### config.mk
export PLATFORM = asap7
export DESIGN_NAME = spike_synapse
export DESIGN_NICKNAME = d
export VERILOG_FILES = /design/src/rtl/snn_pkg.sv /design/src/rtl/spike_delay_line.sv /design/src/rtl/spike_synapse.sv
export SDC_FILE = /design/constraint.sdc
export NUM_CORES = 1
export LEC_CHECK = 0
export BUFFER_PORTS_ARGS = -buffer_cell BUFx3_ASAP7_75t_R
export CORE_MARGIN = 0.5
export CORE_UTILIZATION = 25
export CORNER = BC
export DETAILED_ROUTE_END_ITERATION = 6
export SLEW_MARGIN = 20
export SYNTH_ARGS = -nofsm -noshare
export SYNTH_HDL_FRONTEND = slang
export SYNTH_SLANG_ARGS = --single-unit
export TNS_END_PERCENT = 30
### constraint.sdc
# times in ps, capacitances in fF
create_clock -name clk -period 1045 [get_ports clk]
set_input_delay 0 -clock clk [delete_from_list [all_inputs] [get_ports clk]]
set_output_delay 0 -clock clk [all_outputs]
set_load 2 [all_outputs]
### src/rtl/snn_pkg.sv
// Shared types and helpers for the spiking-network blocks (synapse, lif neuron).
// Holds the synapse state encoding, current width and the saturating adder.
package snn_pkg;

   typedef enum logic [0:0] {IDLE = 1'b0, ACTIVE = 1'b1} syn_state_t;

   localparam int              ISYN_W   = 8;
   localparam logic [ISYN_W-1:0] ISYN_MAX = 8'hFF;

   // One extra bit catches the carry so the result clamps instead of wrapping.
   function automatic logic [ISYN_W-1:0] sat_add(input logic [ISYN_W-1:0] a,
                                                 input logic [ISYN_W-1:0] b);
      logic [ISYN_W:0] sum;
      sum = {1'b0, a} + {1'b0, b};
      return sum[ISYN_W] ? ISYN_MAX : sum[ISYN_W-1:0];
   endfunction

endpackage

### src/rtl/spike_delay_line.sv
// Axonal delay: DEPTH-stage shift register, output is the oldest stage.
// Used by spike_synapse only when SYN_DELAY_EN is defined.
module spike_delay_line #(
   parameter int DEPTH = 3
) (
   input  logic clk,
   input  logic rst_n,
   input  logic d,
   output logic q
);

   logic [DEPTH-1:0] stage_p;

   always_ff @(posedge clk) begin
      if (rst_n) begin
         stage_p <= '0;
      end else begin
         stage_p <= (stage_p << 1) | DEPTH'(d);
      end
   end

   assign q = stage_p[DEPTH-1];

endmodule

### src/rtl/spike_synapse.sv
// Spike-to-current synapse: weighted spike accumulation with exponential decay.
// Optional axonal delay on spike_in when the SYN_DELAY_EN macro is defined.
module spike_synapse
   import snn_pkg::*;
#(
   parameter logic [7:0] WEIGHT_INIT = 8'd16,
   parameter int         TAU         = 2,
   parameter int         DECAY_DIV   = 4,
   parameter int         DELAY       = 3
) (
   input  logic       clk,
   input  logic       rst_n,
   input  logic       spike_in,
   input  logic [7:0] w_data,
   input  logic       w_valid,
   output logic       w_ready,
   output logic [7:0] Isyn,
   output logic       active,
   output logic [7:0] spike_cnt
);

   localparam int             PW         = (DECAY_DIV > 1) ? $clog2(DECAY_DIV) : 1;
   localparam logic [PW-1:0]  PRESC_LAST = PW'(DECAY_DIV - 1);
   localparam logic [0:0]     ST_IDLE    = IDLE;
   localparam logic [0:0]     ST_ACTIVE  = ACTIVE;

   logic [0:0]        state, state_nxt;
   logic [PW-1:0]     presc, presc_nxt;
   logic [7:0]        weight;
   logic              spike_eff;
   logic              tick;
   logic              add_en;
   logic [ISYN_W-1:0] isyn_dec, isyn_nxt;

   // Minimum step of 1 once the shifted value underflows, so decay always ends at 0.
   function automatic logic [ISYN_W-1:0] decay_step(input logic [ISYN_W-1:0] cur);
      logic [ISYN_W-1:0] d;
      d = cur >> TAU;
      if (d != '0) return d;
      return {{(ISYN_W-1){1'b0}}, (cur != '0)};
   endfunction

`ifdef SYN_DELAY_EN
   spike_delay_line #(
      .DEPTH (DELAY)
   ) u_delay (
      .clk   (clk),
      .rst_n (rst_n),
      .d     (spike_in),
      .q     (spike_eff)
   );
`else
   logic unused_delay_cfg;
   assign unused_delay_cfg = (DELAY >= 1);
   assign spike_eff        = spike_in;
`endif

   assign active = (state == ST_ACTIVE);
   assign tick   = active && (presc == PRESC_LAST);
   assign add_en = spike_eff && (weight != 8'd0);

   always_comb begin
      isyn_dec  = tick ? (Isyn - decay_step(Isyn)) : Isyn;
      isyn_nxt  = add_en ? sat_add(isyn_dec, weight) : isyn_dec;
      state_nxt = state;
      case (state)
         ST_IDLE:   if (add_en) state_nxt = ST_ACTIVE;
         default:   if (isyn_nxt == '0) state_nxt = ST_IDLE;
      endcase
      // Counting only continues while staying in ACTIVE; entry starts from 0.
      presc_nxt = '0;
      if (state == ST_ACTIVE && state_nxt == ST_ACTIVE) begin
         presc_nxt = tick ? '0 : presc + 1'b1;
      end
   end

   always_ff @(posedge clk) begin
      if (rst_n) begin
         state     <= ST_IDLE;
         presc     <= '0;
         Isyn      <= '0;
         spike_cnt <= '0;
         weight    <= WEIGHT_INIT;
         w_ready   <= 1'b1;
      end else begin
         state     <= state_nxt;
         presc     <= presc_nxt;
         Isyn      <= isyn_nxt;
         if (spike_eff) spike_cnt <= spike_cnt + 8'd1;
         // Accept holds w_ready low for exactly one cycle.
         if (w_valid && w_ready) begin
            weight  <= w_data;
            w_ready <= 1'b0;
         end else begin
            w_ready <= 1'b1;
         end
      end
   end

endmodule

==> impl_metrics.yaml, run 1 <==
run_status:
  status: "completed"
worst_setup_path:
  worst_ep_required_time_ps: 1089
  cp_max_fo: 12
  startpoint: "Isyn[5]"
  slowest_stage: "DFFHQNx1"
  crit_path_max_incr_delay_ps: 67
  critical_path_class: "reg2reg"
  cp_cell_sequence: "AND2x2, AND4x1, AND2x2, OAI21x1, FAx1, XNOR2x2, AND2x2, XNOR2x2, FAx1, FAx1, OR4x2, AO221x1, AO33x2, AO221x2, AND2x4, OR5x1, OA211x2, OR5x1, OA211x2"
  end_kind: "register"
  cp-start-kind: "register"
  critPathArrivalTime_ps: 624
  timing.rr.start: "Isyn[5]"
clock_tree:
  cts_tree: "done"
  clk_pin_slew_ps: 23
  cts_buffers: 3
  clock-root-buffer: "BUFx4"
  htree_num_levels: 1
  cts_resized: 0
  clock_path_buffers: 2
  hold_buffers: 30
  cts.sinks: 28
  post-cts-setup-buffers: 0
  clk_latency_ps: 42
cells_and_area:
  final_core_util: 0.306
  area_delta_synth_final_pct: 19.8
  antennaDiodeCount: 0
  nets: 333
  drive_gt1_frac: 0.497
  fill_cells: 597
  stdcell_area_um2: 39.9
sta:
  fin_setup_tns_ps: 0
  finalMaxSlewViolations: 0
  period_needed_ps: 580
  worst_pin_slew_ps: 104
  maxSlewHeadroom: 0.675
  hold_viol_final: 0
  rsz0062_at_grt: "false"
  skew_ps: 2.96
  setup_viol: 0
  post-route-period-util: 0.555
  setup_ws_ps: 465
  clock.fmax_ghz: 1.72
yosys:
  synthFlopType: "DFFHQNx1"
  ys_seq_area_frac: 0.245
  syn-num-nets: 280
  synth_top_area_share: 0.245
  avgSynthCellArea_um2: 0.126
  synth_common_cells: "DFFHQNx1, INVx1, AND2x2, AO21x1"
  yosysWarnings: 1
  ys_types: 47
  yosysMostFrequentCell: "DFFHQNx1"
  synthCells: 264
  ys_seq_elements: 28
  synth_area_um2: 33.3
  yosys.area.top_type: "DFFHQNx1"
  yosys-top-cells-area: "DFFHQNx1, OA211x2, AND2x2"
  async_flop_share: 0
floorplan:
  dieHeight_um: 12.5
  coreArea_um2: 130
  die_w_um: 12.5
  die-area_um2: 157
  placementRows: 42
  pin_count: 30
  start_util: 0.255
route:
  route.m4.wl_um: 42
  drtIter0Drc: 87
  wirelength_um: 673
  viasPerCell: 6.53
  drtPass1Iterations: 4
  wire_per_inst_um: 1.68
  drc: 0
  final_antenna_net_count: 0
  drt-m2-wl_um: 286
  routed-wl-m3_um: 332
  vias: 2613
power:
  clockPowerShare: 0.173
  power_leakage_nw: 25.7
  powerDensity_nw_per_um2: 2980
  p_int_mw: 0.0764
  power_frac_comb: 0.416
  power_switching_mw: 0.0426
  switching_share: 0.358
  seq_power_share: 0.411
  ir_drop_v: 0.000837
placed_design:
  pre_cts_ws_ps: 463
  gp_congestion: 0.560
  placedInstanceArea_um2: 37.4
  io_buffers: 29
  dp_hpwl_um: 521
min_path:
  min-delay-start: "w_data[3]"
  hold_path.class: "in2reg"
global_routing:
  grt_max_degree: 23
  grt_pass1_vias: 2434
  track_usage: 0.0520
  overflow: 0
  grt_pass1_wl_um: 1110
job:
  maxCapViolCount: 0
path summary, 6_finish.rpt:
path | end | slack [ps] | cells after the start
max | presc[1] | 465 | 19
min | weight[3] | 0.2 | 4
max reg2reg | presc[1] | 465 | 19
min reg2reg | spike_cnt[3] | 49 | 2
logic make-up after synthesis:
family | after synthesis | synth area share
compound gates | 78 | 0.295
xor+xnor | 11 | 0.0530
fa+ha+maj | 9 | 0.0442
buf+inv | 41 | 0.0722
flops | 28 | 0.245
simple gates | 97 | 0.291
per-layer routing:
metal  up-vias  track usage  share of wire
M7           -            0              0
M6           0            0              0
M5           0      0.00993          0.016
M4          18      0.00724          0.062
M3         125        0.107           0.49
M2        1426        0.127           0.42
M1        1044            -              -
cells in the final DEF (no fill, tap or decap), types with 3 or more instances in the layout:
| cell type | Yosys | final |
|---|---|---|
| AND2x2 | 21 | 21 |
| AND3x1 | 9 | 9 |
| AND4x1 | 6 | 6 |
| AND5x1 | 3 | 3 |
| AO211x2 | 3 | 3 |
| AO21x1 | 21 | 21 |
| AO221x1 | 3 | 3 |
| AO31x2 | 3 | 3 |
| AOI21x1 | 4 | 4 |
| BUFx2 | 5 | 30 |
| BUFx3 | 5 | 29 |
| BUFx4 | 0 | 3 |
| DFFHQNx1 | 28 | 28 |
| FAx1 | 4 | 4 |
| INVx1 | 24 | 24 |
| INVx2 | 4 | 4 |
| MAJx2 | 5 | 5 |
| NAND2x1 | 17 | 17 |
| NAND3x1 | 3 | 3 |
| NOR2x1 | 7 | 7 |
| NOR3x1 | 3 | 3 |
| OA211x2 | 17 | 17 |
| OA21x2 | 9 | 9 |
| OAI21x1 | 5 | 5 |
| OR2x2 | 6 | 6 |
| OR3x1 | 8 | 8 |
| OR3x4 | 3 | 3 |
| OR4x1 | 4 | 4 |
| XNOR2x2 | 7 | 7 |
| XOR2x2 | 4 | 4 |
flip-flops by register name (all words and copies together) (netlist names):
name,flops
presc,2
weight,8
Isyn,8
spike_cnt,8
w_ready,1
active,1
critical path: cells and delay by family (launching register included):
family	cells	cell delay, ps
and+or+nand+nor	8	205
AOI/OAI and AO/OA	6	143
adders and majority gates	3	104
DFF	1	67
xor gates and xnor gates	2	57
metrics by stage:
stage	std cells	hold WS, ps	total power [mW]
4_1_cts	400	0.0974	0.120
3_5_place_dp	366	16.0	0.0973
5_1_grt	400	1.18	0.123
3_3_place_gp	366	16.1	0.0971
2_1_floorplan	264	11.1	0.0906
6_report	400	0.226	0.119
power groups by stage:
stage	Combinational, mW	Sequential [mW]	Clock [mW]
2_1_floorplan	0.0423	0.0484	0
3_3_place_gp	0.0467	0.0504	0
3_5_place_dp	0.0469	0.0505	0
4_1_cts	0.0496	0.0489	0.0210
5_1_grt	0.0517	0.0492	0.0222
6_report	0.0496	0.0489	0.0206
area by class of cell:
class,count,area [µm²],share of cell area
well taps,84,2.45,0.0614
inverters,30,1.46,0.0365
clock inverters,1,0.0729,0.00183
clock buffers,3,0.306,0.00767
multi-input cells,195,22.7,0.570
flip-flops and latches,28,8.16,0.205
repair buffers,59,4.72,0.118
(Power assumes the default switching activity.)
==> run 2: changes to the inputs <==
- ABC_AREA: not set -> 1
- clock period: 1045 -> 590 ps (I/O delays scaled with it)
==> run 2 against run 1 <==
Compared with the run above:
- register-to-register slack worse by 320 ps
- die area fell by 9.1%
- first-iteration DRC count down 60%
- cell area shrank 7.9%
- maximum frequency is 31% higher
- via count decreased by 18%
- final cell count fell by 1.3%
- critical path type unchanged
- critical path depth is 3 higher
- sequential power rose by 74%
- synthesized cell count down 2.3%
==> impl_metrics.yaml, run 2 <==
global_routing:
  overflow: 0
  grt_pass1_vias: 2110
  grt_pass1_wl_um: 889
  track_usage: 0.0469
  grt_max_degree: 21
clock_tree:
  cts_resized: 0
  clk_pin_slew_ps: 24
  clk_latency_ps: 43
  cts_tree: "done"
  cts.sinks: 28
  clock_path_buffers: 2
  clock-root-buffer: "BUFx4"
  htree_num_levels: 1
  hold_buffers: 32
  cts_buffers: 3
  post-cts-setup-buffers: 0
placed_design:
  pre_cts_ws_ps: 158
  dp_hpwl_um: 417
  gp_congestion: 0.537
  placedInstanceArea_um2: 34.1
  io_buffers: 29
cells_and_area:
  stdcell_area_um2: 36.8
  drive_gt1_frac: 0.390
  antennaDiodeCount: 0
  area_delta_synth_final_pct: 22.5
  fill_cells: 548
  nets: 332
  final_common_cell: "INVx1"
  reg.largest.list: "Isyn x8, spike_cnt x8, weight x8"
  final-seq-area_um2: 8.16
  multi_input_comb_area_um2: 18.8
  final_cell_mix: "INVx1, BUFx2, NOR2x1, BUFx3"
  final_core_util: 0.312
worst_setup_path:
  crit_top_cell: "AOI21x1"
  endpoint: "active"
  worstRegToRegCells: 22
  worst_ep_required_time_ps: 626
  r2r-end: "active"
  end_kind: "register"
  cp_cell_sequence: "INVx2, AOI21x1, AOI21x1, OR2x2, FAx1, INVx1, NAND3x1, AND3x1, AO21x1, FAx1, FAx1, AOI21x1, INVx2, OAI21x1, OAI21x1, AOI21x1, AOI21x1, NOR2x1, NAND2x1, OAI21x1, AOI21x1, BUFx2"
  path_buf_inv: 4
  cp_max_fo: 5
  startpoint: "Isyn[3]"
  slowest_stage: "DFFHQNx1"
  worst-path-stages: 22
  cp-start-kind: "register"
  crit_family: "compound AO/OA/AOI/OAI gates"
  critPathArrivalTime_ps: 477
  crit_path_max_incr_delay_ps: 59
  critical_path_class: "reg2reg"
  rrSetupSlack_ps: 149
  timing.rr.start: "Isyn[3]"
run_status:
  status: "completed"
sta:
  clock.fmax_ghz: 2.27
  hold_viol_final: 0
  worst_pin_slew_ps: 101
  rsz0062_at_grt: "false"
  maxSlewHeadroom: 0.683
  skew_ps: 3.64
  finalMaxSlewViolations: 0
  setup_viol: 0
  post-route-period-util: 0.748
  setup_ws_ps: 149
  holdWs_ps: 3.83
  fin_setup_tns_ps: 0
  period_needed_ps: 441
route:
  drc: 0
  drt-m2-wl_um: 236
  wirelength_um: 507
  vias: 2145
  wire_per_inst_um: 1.28
  final_antenna_net_count: 0
  viasPerCell: 5.43
  route.m4.wl_um: 28
  routed-wl-m3_um: 235
  drtIter0Drc: 35
  drtPass1Iterations: 3
floorplan:
  die_w_um: 12.0
  dieHeight_um: 12.0
  placementRows: 40
  start_util: 0.255
  pin_count: 30
  die-area_um2: 143
  coreArea_um2: 118
yosys:
  ys_seq_elements: 28
  synthCells: 258
  ys_seq_area_frac: 0.272
  ys_types: 32
  yosys.area.top_type: "DFFHQNx1"
  syn-num-nets: 274
  synth_common_cells: "INVx1, NOR2x1, DFFHQNx1, NAND2x1, AOI21x1"
  yosys-top-cells-area: "DFFHQNx1, AOI21x1, NOR2x1"
  synth_top_area_share: 0.272
  avgSynthCellArea_um2: 0.116
  async_flop_share: 0
  synthFlopType: "DFFHQNx1"
  synth_area_um2: 30.0
  yosysMostFrequentCell: "INVx1"
  yosysWarnings: 1
power:
  power_frac_comb: 0.466
  clockPowerShare: 0.158
  seq_power_share: 0.376
  p_int_mw: 0.140
  ir_drop_v: 0.00164
  powerDensity_nw_per_um2: 6170
  power_leakage_nw: 22.7
  power_switching_mw: 0.0863
  switching_share: 0.381
min_path:
  hold_path.class: "in2reg"
job:
  maxCapViolCount: 0
==> run 2: changes by cell type in the layout (fill, tap and decap cells not counted), moves of 5 or more <==
| cell | delta |
|---|---|
| AOI21x1 | +18 |
| OAI21x1 | +7 |
| NAND2x1 | +11 |
| OR3x1 | -8 |
| NOR2x1 | +22 |
| AND2x2 | -6 |
| OA211x2 | -14 |
| XNOR2x2 | -6 |
| XOR2x2 | +5 |
| INVx1 | +14 |
| AO21x1 | -9 |
| OA21x2 | +5 |
==> run 2: through the flow <==
| stage | instances | total power [mW] |
|---|---|---|
| 6_report | 395 | 0.227 |
| 5_1_grt | 395 | 0.234 |
| 4_1_cts | 395 | 0.228 |
| 3_5_place_dp | 359 | 0.188 |
| 3_3_place_gp | 359 | 0.189 |
| 2_1_floorplan | 258 | 0.176 |
==> run 2: worst min-delay path, stage by stage <==
cell and delay [ps]:
BUFx2 11, BUFx3 11, BUFx2 12, AO21x1 14, BUFx2 12
==> run 2: kinds of logic (layout without fill, tap and decap cells) <==
family,Yosys count,count (layout),synth area share
simple gates,92,92,0.287
compound gates,68,68,0.249
buf+inv,54,111,0.102
flops,28,28,0.272
xor+xnor,11,11,0.0593
fa+ha+maj,5,5,0.0316
==> run 2: cell type report <==
class,instances,share of cell area
Clock buffer,3,0.00833
Clock inverter,1,0.00198
Inverter,46,0.0603
Multi-Input combinational cell,176,0.511
Sequential cell,28,0.222
Tap cell,80,0.0634
Timing Repair Buffer,61,0.132
==> run 2: metal layers <==
metal,part of all wire,up-vias,track usage
M1,-,915,-
M2,0.47,1133,0.118
M3,0.46,83,0.0920
M4,0.055,14,0.0115
M5,0.012,0,0.00564
M6,0,0,0
M7,0,-,0
==> run 2: worst min-delay path by stage <==
stage / from / endpoint / cells after the start
floorplan: w_data[4] / weight[4] / 1
global placement: rst_n / active / 2
detailed placement: rst_n / active / 2
CTS: w_data[4] / weight[4] / 5
global route: w_data[4] / weight[4] / 5
finish: w_data[4] / weight[4] / 5
==> run 2: power groups by stage <==
stage	Clock [mW]	Sequential, mW	Combinational (mW)
2_1_floorplan	0	0.0858	0.0906
3_3_place_gp	0	0.0881	0.101
3_5_place_dp	0	0.0881	0.100
4_1_cts	0.0365	0.0853	0.106
5_1_grt	0.0382	0.0857	0.110
6_report	0.0358	0.0853	0.106
